$ cat src/rtl/spi_slave_word_link.sv
// spi_slave_word_link
// Bit-level SPI (mode 0) slave front end. The SPI pins are oversampled in the
// clk domain. MOSI bits are assembled into DATA_WIDTH-bit words, and words from
// a single-entry holding register are serialised MSB first onto MISO.
//
// Ports
//   clk           system clock
//   rst           asynchronous, active-low reset
//   sclk          SPI clock from master (mode 0, idles low)
//   cs            chip select, active-low
//   mosi          master-out data, MSB first
//   miso          slave-out data, MSB first (0 while idle, never tri-stated)
//   tx_data       next word to transmit
//   tx_valid      tx_data valid; accepted when tx_valid & tx_ready
//   tx_ready      holding register empty
//   rx_data       last completed received word
//   rx_valid      one-cycle pulse when rx_data updates
//   byte_done     one-cycle pulse after every SPI_DATA_WIDTH received bits
//   tx_underflow  one-cycle pulse when a word load finds the holding register empty
//   frame_error   one-cycle pulse when cs deasserts mid-word
//   busy          synchronised cs is low
//
// state    | meaning
// ---------+-----------------------------------------------------------
// ST_IDLE  | no frame in progress; waits for an armed cs falling edge
// ST_SHIFT | frame active; sampling on sclk rise, shifting on sclk fall

module spi_slave_word_link #(
    parameter int DATA_WIDTH     = 32,
    parameter int SPI_DATA_WIDTH = 8,
    parameter int SYNC_STAGES    = 2
) (
    input  logic                  clk,
    input  logic                  rst,
    input  logic                  sclk,
    input  logic                  cs,
    input  logic                  mosi,
    output logic                  miso,
    input  logic [DATA_WIDTH-1:0] tx_data,
    input  logic                  tx_valid,
    output logic                  tx_ready,
    output logic [DATA_WIDTH-1:0] rx_data,
    output logic                  rx_valid,
    output logic                  byte_done,
    output logic                  tx_underflow,
    output logic                  frame_error,
    output logic                  busy
);

    localparam logic [0:0] ST_IDLE  = 1'b0;
    localparam logic [0:0] ST_SHIFT = 1'b1;

    localparam int CNT_W  = (DATA_WIDTH > 1) ? $clog2(DATA_WIDTH) : 1;
    localparam int BCNT_W = (SPI_DATA_WIDTH > 1) ? $clog2(SPI_DATA_WIDTH) : 1;
    localparam int HO_W   = $clog2(SYNC_STAGES + 1);

    logic [SYNC_STAGES-1:0] sclk_sync;
    logic [SYNC_STAGES-1:0] cs_sync;
    logic [SYNC_STAGES-1:0] mosi_sync;
    logic                   sclk_d;
    logic                   cs_d;
    logic                   sclk_s;
    logic                   cs_s;
    logic                   mosi_s;
    logic                   sclk_rise;
    logic                   sclk_fall;
    logic                   cs_fall;
    logic                   cs_rise;

    logic [HO_W-1:0]        holdoff;
    logic                   armed;

    logic [0:0]             state;
    logic [CNT_W-1:0]       bit_cnt;
    logic [BCNT_W-1:0]      byte_cnt;
    logic [DATA_WIDTH-2:0]  rx_shift;
    logic [DATA_WIDTH-1:0]  rx_next;
    logic [DATA_WIDTH-1:0]  tx_shift;
    logic                   skip_fall;

    logic [DATA_WIDTH-1:0]  hold_data;
    logic                   hold_full;

    logic                   word_last;
    logic                   byte_last;
    logic                   start_frame;
    logic                   word_end;
    logic                   load_tx;
    logic [DATA_WIDTH-1:0]  tx_load_val;

    assign sclk_s = sclk_sync[SYNC_STAGES-1];
    assign cs_s   = cs_sync[SYNC_STAGES-1];
    assign mosi_s = mosi_sync[SYNC_STAGES-1];

    assign sclk_rise = sclk_s & ~sclk_d;
    assign sclk_fall = ~sclk_s & sclk_d;
    assign cs_fall   = ~cs_s & cs_d;
    assign cs_rise   = cs_s & ~cs_d;

    always_ff @(posedge clk or negedge rst) begin
        if (!rst) begin
            sclk_sync <= '0;
            cs_sync   <= '1;
            mosi_sync <= '0;
            sclk_d    <= 1'b0;
            cs_d      <= 1'b1;
        end else begin
            sclk_sync <= {sclk_sync[SYNC_STAGES-2:0], sclk};
            cs_sync   <= {cs_sync[SYNC_STAGES-2:0], cs};
            mosi_sync <= {mosi_sync[SYNC_STAGES-2:0], mosi};
            sclk_d    <= sclk_s;
            cs_d      <= cs_s;
        end
    end

    // The cs synchroniser is preset high, so right after reset it shows a
    // fake high level for SYNC_STAGES cycles. A frame may only start once a
    // genuine cs high has been seen, i.e. after the preset has flushed out.
    always_ff @(posedge clk or negedge rst) begin
        if (!rst) begin
            holdoff <= HO_W'(SYNC_STAGES);
            armed   <= 1'b0;
        end else if (holdoff != '0) begin
            holdoff <= holdoff - HO_W'(1);
        end else if (cs_s) begin
            armed   <= 1'b1;
        end
    end

    assign word_last   = (bit_cnt == CNT_W'(DATA_WIDTH - 1));
    assign byte_last   = (byte_cnt == BCNT_W'(SPI_DATA_WIDTH - 1));
    assign rx_next     = {rx_shift, mosi_s};
    assign start_frame = (state == ST_IDLE) && cs_fall && armed;
    assign word_end    = (state == ST_SHIFT) && !cs_rise && sclk_rise && word_last;
    assign load_tx     = start_frame || word_end;
    assign tx_load_val = hold_full ? hold_data : '0;

    // A write can only land while empty, so a same-cycle load never clears a
    // freshly written word; a load of a full register frees it for next cycle.
    always_ff @(posedge clk or negedge rst) begin
        if (!rst) begin
            hold_data <= '0;
            hold_full <= 1'b0;
        end else if (tx_valid && !hold_full) begin
            hold_data <= tx_data;
            hold_full <= 1'b1;
        end else if (load_tx) begin
            hold_full <= 1'b0;
        end
    end

    assign tx_ready = ~hold_full;

    always_ff @(posedge clk or negedge rst) begin
        if (!rst) begin
            state        <= ST_IDLE;
            bit_cnt      <= '0;
            byte_cnt     <= '0;
            rx_shift     <= '0;
            tx_shift     <= '0;
            skip_fall    <= 1'b0;
            rx_data      <= '0;
            rx_valid     <= 1'b0;
            byte_done    <= 1'b0;
            tx_underflow <= 1'b0;
            frame_error  <= 1'b0;
        end else begin
            rx_valid     <= 1'b0;
            byte_done    <= 1'b0;
            frame_error  <= 1'b0;
            tx_underflow <= load_tx && !hold_full;
            case (state)
                ST_IDLE: begin
                    if (start_frame) begin
                        state     <= ST_SHIFT;
                        bit_cnt   <= '0;
                        byte_cnt  <= '0;
                        rx_shift  <= '0;
                        tx_shift  <= tx_load_val;
                        skip_fall <= 1'b0;
                    end
                end
                ST_SHIFT: begin
                    if (cs_rise) begin
                        state       <= ST_IDLE;
                        frame_error <= (bit_cnt != '0);
                        bit_cnt     <= '0;
                        byte_cnt    <= '0;
                        tx_shift    <= '0;
                        skip_fall   <= 1'b0;
                    end else if (sclk_rise) begin
                        rx_shift  <= rx_next[DATA_WIDTH-2:0];
                        byte_done <= byte_last;
                        byte_cnt  <= byte_last ? '0 : byte_cnt + BCNT_W'(1);
                        bit_cnt   <= word_last ? '0 : bit_cnt + CNT_W'(1);
                        if (word_last) begin
                            rx_data   <= rx_next;
                            rx_valid  <= 1'b1;
                            tx_shift  <= tx_load_val;
                            // The next word's MSB is already on miso; the
                            // falling edge that follows must not shift it away.
                            skip_fall <= 1'b1;
                        end
                    end else if (sclk_fall) begin
                        if (skip_fall) begin
                            skip_fall <= 1'b0;
                        end else begin
                            tx_shift <= {tx_shift[DATA_WIDTH-2:0], 1'b0};
                        end
                    end
                end
                default: state <= ST_IDLE;
            endcase
        end
    end

    assign miso = (state == ST_SHIFT) & tx_shift[DATA_WIDTH-1];
    assign busy = ~cs_s;

endmodule

$ cat config.mk
export PLATFORM = ihp-sg13g2
export DESIGN_NAME = spi_slave_word_link
export DESIGN_NICKNAME = d
export VERILOG_FILES = /design/src/rtl/spi_slave_word_link.sv
export SDC_FILE = /design/constraint.sdc
export NUM_CORES = 1
export LEC_CHECK = 0
export BUFFER_PORTS_ARGS = -buffer_cell sg13g2_buf_2
export CELL_PAD_IN_SITES_DETAIL_PLACEMENT = 0
export CELL_PAD_IN_SITES_GLOBAL_PLACEMENT = 1
export CORE_MARGIN = 18
export CORE_UTILIZATION = 48
export CTS_CLUSTER_SIZE = 5
export DETAILED_ROUTE_END_ITERATION = 8
export PLACE_DENSITY_LB_ADDON = 0.15
export SETUP_SLACK_MARGIN = 0.02
export SYNTH_ARGS = -nofsm -noshare
export SYNTH_HDL_FRONTEND = slang
export SYNTH_SLANG_ARGS = --single-unit
$ cat constraint.sdc
create_clock -name clk -period 1.56 [get_ports clk]
set_input_delay 0 -clock clk [delete_from_list [all_inputs] [get_ports clk]]
set_output_delay 0 -clock clk [all_outputs]
set_load 0.05 [all_outputs]
# Word-level counts from Yosys, hierarchy flattened
# Index checks and enable logic that the tools add are counted.
# W data, S select, Z words.
# word_totals
rom_bits	0
out_inout_bits	39
elab_cells	106
n_memories	0
input_bits	38
ramBits	0
latch_bits	0
regBits	153
# classes
n_shift	0
mul	0
n_div	0
reduce_logical	19
add_sub_neg	3
n_bitwise	13
n_mux	42
eq_ne	9
order_cmp	0
# ops
op	count
$mux W32	7
$mux W31	3
$pmux W32 S2	1
$pmux W31 S2	1
$mux W5	4
$mux W1	18
$mux W3	4
$pmux W5 S2	1
$ne A4 B4 Y1 const B	2
$not A1 Y1	8
$reduce_and A4 Y1	2
$logic_and A1 B1 Y1	7
$ne A2 B2 Y1 const B	3
$pmux W3 S2	1
$reduce_and A3 Y1	2
$add A5 B1 Y5 const B	1
$and A1 B1 Y1	5
$eq A5 B5 Y1 const B	1
$reduce_bool A5 Y1	1
$ne A4 B3 Y1 const B	1
$pmux W1 S2	2
$reduce_and A2 Y1	2
$reduce_bool A2 Y1	2
$add A3 B1 Y3 const B	1
5 further kinds	6

# Longest topological paths before layout
# Gate-level depths: netlist (run 1).
# logic_depth
ltp_word	9
ltp_mapped	8
depth_no_buf	5

# Least setup slack after synthesis (run 1)
# OpenSTA, ideal clock, no wires.
# synth_path
path_type	flip-flop to flip-flop
from	register cs_sync[1]
to	register tx_shift[0]
synth_period_minus_slack_ps	1295
n_path_buf	3
path_stages_with_launch	8
required_ps	1438
path_slack_ps	265
setup_ps	122
t_arrival_ps	1173
cell_sequence	dfrbpq_1 nand3b_1 buf_2 nand2b_2 a22oi_1 buf_4 buf_8 mux2_1
# synth_between
elab_chain_len	6
word_cells_on_any_way	12
cone_classes	4 x eq/ne; 2 x mux; 3 x bitwise; 3 x reduce/logical
# synth_rtl
element	line_no	source
start: declaration	58	logic [SYNC_STAGES-1:0] cs_sync;
start signal: assignment	109	cs_sync <= {cs_sync[SYNC_STAGES-2:0], cs};
$not A1 Y1	97	assign cs_fall = ~cs_s & cs_d;
$and A1 B1 Y1	97	
$logic_and A1 B1 Y1 (2 in series)	133	assign start_frame = (state == ST_IDLE) && cs_fall && armed;
$ne A2 B2 Y1 (no source line)	-	
$reduce_and A4 Y1 (no source line)	-	
end signal: assignment	179	tx_shift <= tx_load_val;
end signal: assignment	199	tx_shift <= tx_load_val;
end signal: assignment	208	tx_shift <= {tx_shift[DATA_WIDTH-2:0], 1'b0};
end: declaration	78	logic [DATA_WIDTH-1:0] tx_shift;
# Parallel ways exist; a longest one is shown, timed or not.
# A chain may end at the register's enable or synchronous reset.

# Final worst setup path (run 1)
# layout_path
from	register cs_sync[1]
to	register tx_shift[14]
# Same word-level chain as after synthesis.

==> impl_metrics.json, run 1 <==
{
  "status": "finished with violations",
  "violations": "max-fanout violations",
  "synthDistinctLibCells": 29,
  "worst_ir_drop_vdd_mv": 20.8,
  "cts_buffers": 49,
  "clock_sinks": 153,
  "clkPwrFrac": 0.350,
  "p_per_area_nw_per_um2": 826,
  "cp_max_fo": 8,
  "worstMarginPinSlew_ns": 0.402,
  "via_count": 4543,
  "ys_warn_count": 1,
  "drive_above_1_share": 0.189,
  "clk_latency_ns": 0.37,
  "drv_slew": 0,
  "drt-pass1-iter-count": 4,
  "fmax_ghz": 0.732,
  "metal4_length_um": 278,
  "drt-initial-drc-count": 172,
  "yosysSeqAreaShare": 0.621,
  "path_clk_slew_ns": 0.03,
  "synth.top_cell.area_share": 0.621,
  "tap_cells": 0,
  "grt_use_total": 0.0694,
  "tns_ns": 0,
  "nets": 802,
  "slew_headroom": 0.840,
  "drv_fanout": 1,
  "row_count": 41,
  "cts_tree": "done",
  "num_antenna_cells": 0,
  "die_w_um": 195,
  "maxCapViolCount": 0,
  "io_buffers": 76,
  "setup_violations": 0,
  "cts_buffer_depth": 3,
  "postSynthCellCount": 559,
  "finClkSkew_ns": 0.00731,
  "grt_pass1_vias": 4815,
  "viasPerCell": 5.91,
  "criticalPathCategory": "reg -> reg",
  "post_drt_wl_per_cell_um": 25.0,
  "metal3_length_um": 8580,
  "hold_viol": 0,
  "cp-end-kind": "flop",
  "dieArea_um2": 37800,
  "grt_max_degree": 17,
  "synthToLayoutAreaGrowth_pct": 24.8,
  "layout.cells.non_filler": 769,
  "drc": 0,
  "synthTopCellsByArea": "dfrbpq_1 62%, mux2_1 15%, o21ai_1 5.3%, nand4_1 2.9%, nand3_1 2.7%",
  "p_sw_frac": 0.179,
  "grt_setup_unrepaired": "no",
  "start_kind": "flop",
  "cts_resized": 0,
  "hpwl_um": 13900,
  "min_period_ns": 1.37,
  "placedCellCount": 677,
  "wl_metal2_um": 10400,
  "synthMostInstantiatedCell": "dfrbpq_1",
  "htreeDepth": 5,
  "cp.required_ns": 1.80,
  "synth_ff_type": "dfrbpq_1",
  "hold_class": "in -> reg",
  "switching_power_w": 0.00222,
  "routed.top_layer": "Metal4",
  "synth_top_area_cell": "dfrbpq_1",
  "nFillCells": 1181,
  "finalCritPeriodShare": 0.876,
  "initial_core_util": 0.493,
  "intPower_w": 0.0102,
  "synth_area_per_cell_um2": 21.6,
  "core-area_um2": 24500,
  "grt_first_pass_wirelength_um": 31100,
  "synth_commonest_cells": "153 x dfrbpq_1, 99 x mux2_1, 71 x o21ai_1",
  "ys_ff_latch": 153,
  "synth_fp_nets": 597,
  "grt_overflow": 0,
  "antenna_found_initial": 0,
  "p_leak_nw": 710,
  "syn_area_um2": 12100,
  "ios": 77,
  "ant_nets": 0,
  "seqPwrFrac": 0.535,
  "worstPathArrival_ns": 1.61,
  "fp.dieH_um": 195,
  "combPwrFrac": 0.115,
  "routabilityCongestion": 0.507,
  "root_buffer": "buf_8",
  "wl_um": 19200
}
[critical path: stages, from the launching register on]
cell and delay [ns]:
dfrbpq_1 0.23, nand2b_1 0.24, a21oi_2 0.13, buf_1 0.19
buf_1 0.22, o21ai_1 0.11, mux2_1 0.13
[cell families (layout without fill, tap and decap cells)]
| family | after synthesis | count (layout) | share of synthesized area |
|---|---|---|---|
| flip-flops | 153 | 153 | 0.621 |
| XOR/XNOR | 1 | 1 | 0.00120 |
| AND/OR/NAND/NOR | 137 | 137 | 0.105 |
| multiplexers | 99 | 99 | 0.149 |
| AO/OA/AOI/OAI | 81 | 81 | 0.0632 |
| buffers and inverters | 88 | 298 | 0.0602 |
[repair_timing]
action,CTS,global route
hold buffers,36,0
endpoints found under the hold margin,36,0
setup buffers,0,0
[power by group through the flow]
stage	logic (W)	registers [W]	clock network [W]
after floorplan	0.00111	0.00660	0
after global placement	0.00136	0.00671	0
after detailed placement	0.00138	0.00672	0
after CTS	0.00144	0.00668	0.00441
after global routing	0.00158	0.00674	0.00460
final	0.00143	0.00666	0.00435
[registers in the layout, summed over array words and instances (netlist names), 2 cells and up]
signal and count:
bit_cnt 5, byte_cnt 3, cs_sync 2, hold_data 32, holdoff 2, mosi_sync 2, rx_data 32, rx_shift 31
sclk_sync 2, tx_shift 32
[routing by layer]
layer   up-vias  global-route usage
Metal4        0                   0
Metal2     2002               0.173
Metal1     2486                   -
Metal5        -                   0
Metal3       55               0.111
[path summary, 6_finish.rpt]
kind	start	endpoint	slack (ns)	cells after the start
setup / recovery	cs_sync[1]	tx_shift[14]	0.19	6
setup reg to reg	cs_sync[1]	tx_shift[14]	0.19	6
hold / removal	tx_valid	hold_data[10]	0.05	3
max in group asynchronous	rst	rx_data[18]	0.78	4
hold reg to reg	mosi_sync[0]	mosi_sync[1]	0.19	0
min in group asynchronous	rst	tx_shift[4]	0.38	3
[final cells by class]
type,count,area [um^2],area share
sequential,153,7500,0.498
multi-input combinational,318,3840,0.255
timing repair buffer,199,1940,0.129
clock buffer,49,1500,0.0999
inverter,43,236,0.0157
clock inverter,7,38.1,0.00253
[cells in the final DEF (no fill, tap or decap), drive strengths merged]
master       instances
nand4               32
a22oi                2
nor3                 8
buf                212
and4                 1
a221oi               2
nand3b               3
nor4                 2
a21o                 2
a21oi                4
mux2                99
nor2b                3
inv                 50
nor2                 5
dlygate4sd3         36
dfrbpq             153
nand2               37
xor2                 1
nand3               36
nand2b               4
o21ai               71
and2                 6
[metrics by stage]
step | hold slack, ns | worst slack [ns] | power, W | util | cell area, um^2
2_1_floorplan | 0.0322 | 0.265 | 0.00771 | - | 12100
3_3_place_gp | 0.0914 | 0.240 | 0.00806 | 0.528 | 12900
3_5_place_dp | 0.0913 | 0.194 | 0.00810 | 0.528 | 12900
4_1_cts | 0.0219 | 0.176 | 0.0125 | 0.615 | 15100
5_1_grt | 0.0217 | 0.0633 | 0.0129 | 0.615 | 15100
6_report | 0.0456 | 0.193 | 0.0124 | 0.615 | 15100
Note: power is estimated with default switching activity, not from simulation.
==> run 2: changes to the inputs <==
--- a/config.mk
+++ b/config.mk
@@ -9,11 +9,12 @@
 export CELL_PAD_IN_SITES_DETAIL_PLACEMENT = 0
 export CELL_PAD_IN_SITES_GLOBAL_PLACEMENT = 1
 export CORE_MARGIN = 18
-export CORE_UTILIZATION = 48
+export CORE_UTILIZATION = 35
 export CTS_CLUSTER_SIZE = 5
 export DETAILED_ROUTE_END_ITERATION = 8
 export PLACE_DENSITY_LB_ADDON = 0.15
 export SETUP_SLACK_MARGIN = 0.02
+export SKIP_CTS_REPAIR_TIMING = 1
 export SYNTH_ARGS = -nofsm -noshare
 export SYNTH_HDL_FRONTEND = slang
 export SYNTH_SLANG_ARGS = --single-unit
==> constraint.sdc (replaced) <==
create_clock -name clk -period 1.56 [get_ports clk]
set_input_delay 0.156 -clock clk [delete_from_list [all_inputs] [get_ports clk]]
set_output_delay 0.156 -clock clk [all_outputs]
set_load 0.05 [all_outputs]
==> run 2 against run 1 <==
Effect of this change: the flow still finishes with violations (max-fanout violations); worst hold slack gained 0.14 ns; fmax shrank 2.8%; largest power group unchanged; combinational power grew 3%.
==> impl_metrics.json, run 2 (synthesis results as in run 1) <==
{
  "drv_fanout": 1,
  "ant_nets": 0,
  "metal3_length_um": 9700,
  "mostFrequentLayoutCell": "dfrbpq_1",
  "start_kind": "flop",
  "intPower_w": 0.0102,
  "fp.dieH_um": 222,
  "combPwrFrac": 0.117,
  "drv_slew": 0,
  "cts_buffer_depth": 3,
  "min_period_ns": 1.41,
  "nFillCells": 1933,
  "maxCapViolCount": 0,
  "p_total_w": 0.0125,
  "grt_overflow": 0,
  "initial_core_util": 0.359,
  "drt-initial-drc-count": 165,
  "routabilityCongestion": 0.484,
  "num_antenna_cells": 0,
  "slew_headroom": 0.839,
  "worst_ir_drop_vdd_mv": 10.3,
  "cts_tree": "done",
  "clk_latency_ns": 0.37,
  "hold_viol": 0,
  "grt_pass1_vias": 4928,
  "fmax_ghz": 0.711,
  "grt_use_total": 0.0569,
  "nets": 802,
  "cts_buffers": 49,
  "setup_violations": 0,
  "post_drt_wl_per_cell_um": 26.7,
  "antenna_found_initial": 0,
  "grt_first_pass_wirelength_um": 32400,
  "hpwl_um": 15000,
  "worstPathArrival_ns": 1.25,
  "viasPerCell": 5.92,
  "synthToLayoutAreaGrowth_pct": 25.0,
  "wl_um": 20600,
  "grt_max_degree": 17,
  "wl_metal2_um": 10700,
  "cp-end-kind": "output port",
  "root_buffer": "buf_8",
  "cp_max_fo": 8,
  "row_count": 48,
  "grt_setup_unrepaired": "no",
  "ios": 77,
  "via_count": 4551,
  "drive_above_1_share": 0.191,
  "clkPwrFrac": 0.351,
  "path_clk_slew_ns": 0.03,
  "switching_power_w": 0.00228,
  "tap_cells": 0,
  "io_buffers": 76,
  "cp.required_ns": 1.40,
  "core-area_um2": 33600,
  "htreeDepth": 5,
  "status": "finished with violations",
  "layout_common_cells": "153 x dfrbpq_1, 99 x mux2_1, 90 x buf_2, 72 x buf_1, 71 x o21ai_1",
  "worstMarginPinSlew_ns": 0.405,
  "finClkSkew_ns": 0.00540,
  "criticalPathCategory": "reg -> out",
  "p_leak_nw": 1270,
  "violations": "max-fanout violations",
  "clock_sinks": 153,
  "drt-pass1-iter-count": 4,
  "die_w_um": 222,
  "p_sw_frac": 0.182,
  "dieArea_um2": 49100,
  "finalCritPeriodShare": 0.901,
  "seqPwrFrac": 0.532,
  "reg_top3": "hold_data: 32 flops, rx_data: 32 flops, tx_shift: 32 flops",
  "p_per_area_nw_per_um2": 830,
  "r2r_setup_slack_ns": 0.20,
  "drc": 0,
  "metal4_length_um": 138,
  "hold_class": "in -> async",
  "tns_ns": 0
}
## run 2: cell count changes in the layout (fill, tap and decap cells not counted), sizes merged
cell	previous run	this run
dlygate4sd3	36	35
buf	212	213
## run 2: power groups by stage
stage | Clock (W) | Combinational, W | Sequential, W
floorplan | 0 | 0.00111 | 0.00660
global placement | 0 | 0.00141 | 0.00670
detailed placement | 0 | 0.00143 | 0.00671
CTS | 0.00445 | 0.00143 | 0.00667
global route | 0.00463 | 0.00163 | 0.00673
finish | 0.00439 | 0.00147 | 0.00666
## run 2: layer usage
metal	vias to the layer above	global-route usage	part of all wire
Metal2	2027	0.133	0.52
Metal3	36	0.0979	0.47
Metal4	0	0	0.0067
Metal5	-	0	0
Metal1	2488	-	-
## run 2: cell type report
type                    count  area, um^2  area share
clock buffers              49        1500      0.0998
flip-flops and latches    153        7500       0.497
clock inverters             7        38.1     0.00253
repair buffers            199        1960       0.130
inverters                  43         236      0.0156
multi-input cells         318        3840       0.255
## run 2: critical path, cell delays in order, from the launching register on
cell      delay (ns)
dfrbpq_1        0.20
buf_1           0.19
buf_1           0.20
and2_1          0.13
buf_2           0.15
## run 2: worst paths after layout
kind                            depth (start not counted)      endpoint         start
worst min register to register                          0  mosi_sync[1]  mosi_sync[0]
worst max register to register                          6  tx_shift[15]    cs_sync[1]
worst min-delay path                                    2    holdoff[1]           rst
max in group asynchronous                               3   rx_shift[7]           rst
worst max-delay path                                    4          miso         state
min in group clk                                        0  mosi_sync[1]  mosi_sync[0]
## run 2: stage by stage
step | cells | area, um^2 | setup WS, ns | utilization | hold WS, ns
after global placement | 678 | 13000 | 0.221 | 0.385 | 0.187
after detailed placement | 678 | 13000 | 0.193 | 0.385 | 0.188
after CTS | 734 | 14500 | 0.103 | 0.431 | -0.134
final | 769 | 15100 | 0.154 | 0.448 | 0.187
after floorplan | 559 | 12100 | 0.265 | - | 0.184
after global routing | 769 | 15100 | 0.0391 | 0.448 | 0.192
==> run 3: changes to the inputs <==
==> constraint.sdc (replaced) <==
create_clock -name clk -period 1.4 [get_ports clk]
set_input_delay 0.14 -clock clk [delete_from_list [all_inputs] [get_ports clk]]
set_output_delay 0.14 -clock clk [all_outputs]
set_load 0.05 [all_outputs]
==> run 3 against run 2 <==
Effect of this change: the flow still finishes with violations (max-fanout violations); cell count rose by 1.8%; count of clock-buffer cells in the layout did not move; wire length fell by 2.9%; sequential cell count did not move; power rose by 11%; core utilization rose by 0.65 points; die area did not move; clock power rose by 10%; non-clock buffer count rose by 14.
==> impl_metrics.json, run 3 (synthesis results as in run 1) <==
{
  "status": "finished with violations",
  "cp.required_ns": 1.26,
  "mostFrequentLayoutCell": "dfrbpq_1",
  "crit_family": "buffers and inverters",
  "layout_common_cells": "152 x dfrbpq_1, 99 x mux2_1, 94 x buf_2, 72 x buf_1, 71 x o21ai_1",
  "cp_max_fo": 8,
  "post_drt_wl_per_cell_um": 25.5,
  "min_period_ns": 1.30,
  "utilization": 0.455,
  "worstPathCellList": "buf_4 > buf_4 > buf_2 > and2_1 > buf_4",
  "synthToLayoutAreaGrowth_pct": 26.8,
  "grt_setup_unrepaired": "no",
  "holdWs_ns": 0.166,
  "grt_pass1_vias": 4902,
  "root_buffer": "buf_8",
  "metal3_length_um": 9390,
  "clock_sinks": 153,
  "num_antenna_cells": 0,
  "ios": 77,
  "row_count": 48,
  "finClkSkew_ns": 0.00779,
  "wl_um": 20000,
  "hold_class": "in -> async",
  "clk_latency_ns": 0.37,
  "slowest_stage": "dfrbpq_1",
  "reg2reg_to": "tx_shift[21]",
  "r2r_setup_slack_ns": 0.15,
  "grt_overflow": 0,
  "grt_use_total": 0.0556,
  "p_leak_nw": 1260,
  "nets": 816,
  "start_kind": "flop",
  "initial_core_util": 0.359,
  "maxCapViolCount": 0,
  "viasPerCell": 5.85,
  "hold_viol": 0,
  "cp-end-kind": "output port",
  "worstMarginPinSlew_ns": 0.266,
  "p_per_area_nw_per_um2": 911,
  "fp.dieH_um": 222,
  "drt-initial-drc-count": 162,
  "rr_worst_depth": 6,
  "antenna_found_initial": 0,
  "io_buffers": 76,
  "slew_headroom": 0.894,
  "timing.rr.start": "bit_cnt[0]",
  "dieArea_um2": 49100,
  "path_common_cell": "buf_4",
  "die_w_um": 222,
  "via_count": 4583,
  "cts_tree": "done",
  "core-area_um2": 33600,
  "drt-pass1-iter-count": 4,
  "grt_first_pass_wirelength_um": 31600,
  "htreeDepth": 5,
  "reg_top3": "hold_data: 32 flops, rx_data: 32 flops, tx_shift: 32 flops",
  "drc": 0,
  "criticalPathCategory": "reg -> out",
  "cts_buffers": 49,
  "wl_metal2_um": 10400,
  "routabilityCongestion": 0.480,
  "drv_fanout": 1,
  "drive_above_1_share": 0.209,
  "finalCritPeriodShare": 0.926,
  "nFillCells": 1956,
  "drv_slew": 0,
  "metal4_length_um": 151,
  "cts_buffer_depth": 3,
  "path_clk_slew_ns": 0.03,
  "fmax_ghz": 0.771,
  "worst_ir_drop_vdd_mv": 8.86,
  "hpwl_um": 14900,
  "tns_ns": 0,
  "cpPeakStageDelay_ns": 0.19,
  "worstPathArrival_ns": 1.16,
  "critPathBufInv": 4,
  "setup_violations": 0,
  "violations": "max-fanout violations",
  "grt_max_degree": 17,
  "ant_nets": 0,
  "tap_cells": 0
}
## run 3: stage by stage
| stage | instance area (um^2) | worst slack, ns | cells | power [W] |
|---|---|---|---|---|
| floorplan | 12100 | 0.105 | 559 | 0.00859 |
| global placement | 13100 | 0.100 | 689 | 0.00906 |
| detailed placement | 13100 | 0.0983 | 689 | 0.00909 |
| CTS | 14700 | -0.176 | 745 | 0.0140 |
| global route | 15300 | 0.0235 | 783 | 0.0145 |
| finish | 15300 | 0.103 | 783 | 0.0139 |
## run 3: worst register-to-register path: stages (launching register included)
cell      delay [ns]
dfrbpq_1        0.23
and4_1          0.22
nand3_1         0.10
a22oi_1         0.12
buf_4           0.15
buf_2           0.13
mux2_1          0.18
## run 3: worst max path at each step
stage / to / slack [ns] / depth (start not counted) / startpoint
2_1_floorplan: tx_shift[0] / 0.10 / 7 / cs_sync[1]
3_3_place_gp: tx_shift[1] / 0.10 / 7 / sclk_d
3_5_place_dp: tx_shift[0] / 0.1 / 6 / cs_sync[1]
4_1_cts: miso / -0.18 / 5 / state
5_1_grt: tx_shift[12] / 0.02 / 6 / bit_cnt[0]
6_report: miso / 0.10 / 5 / state
## run 3: report_power, final
part	internal, W	switching, W
Sequential	0.00711	0.000308
Combinational	0.000932	0.000734
Clock	0.00340	0.00145
## run 3: final cells by class
type                       instances  area, um^2  area share
timing repair buffer             213        2170       0.142
clock inverter                     7        38.1     0.00249
inverter                          43         236      0.0154
clock buffer                      49        1500      0.0984
multi-input combinational        318        3850       0.252
sequential                       153        7500       0.490
## run 3: per-layer routing
layer | vias to the layer above | GRT usage | part of all wire
Metal1 | 2518 | - | -
Metal2 | 2030 | 0.128 | 0.52
Metal3 | 35 | 0.0970 | 0.47
Metal4 | 0 | 0 | 0.0076
Metal5 | - | 0 | 0
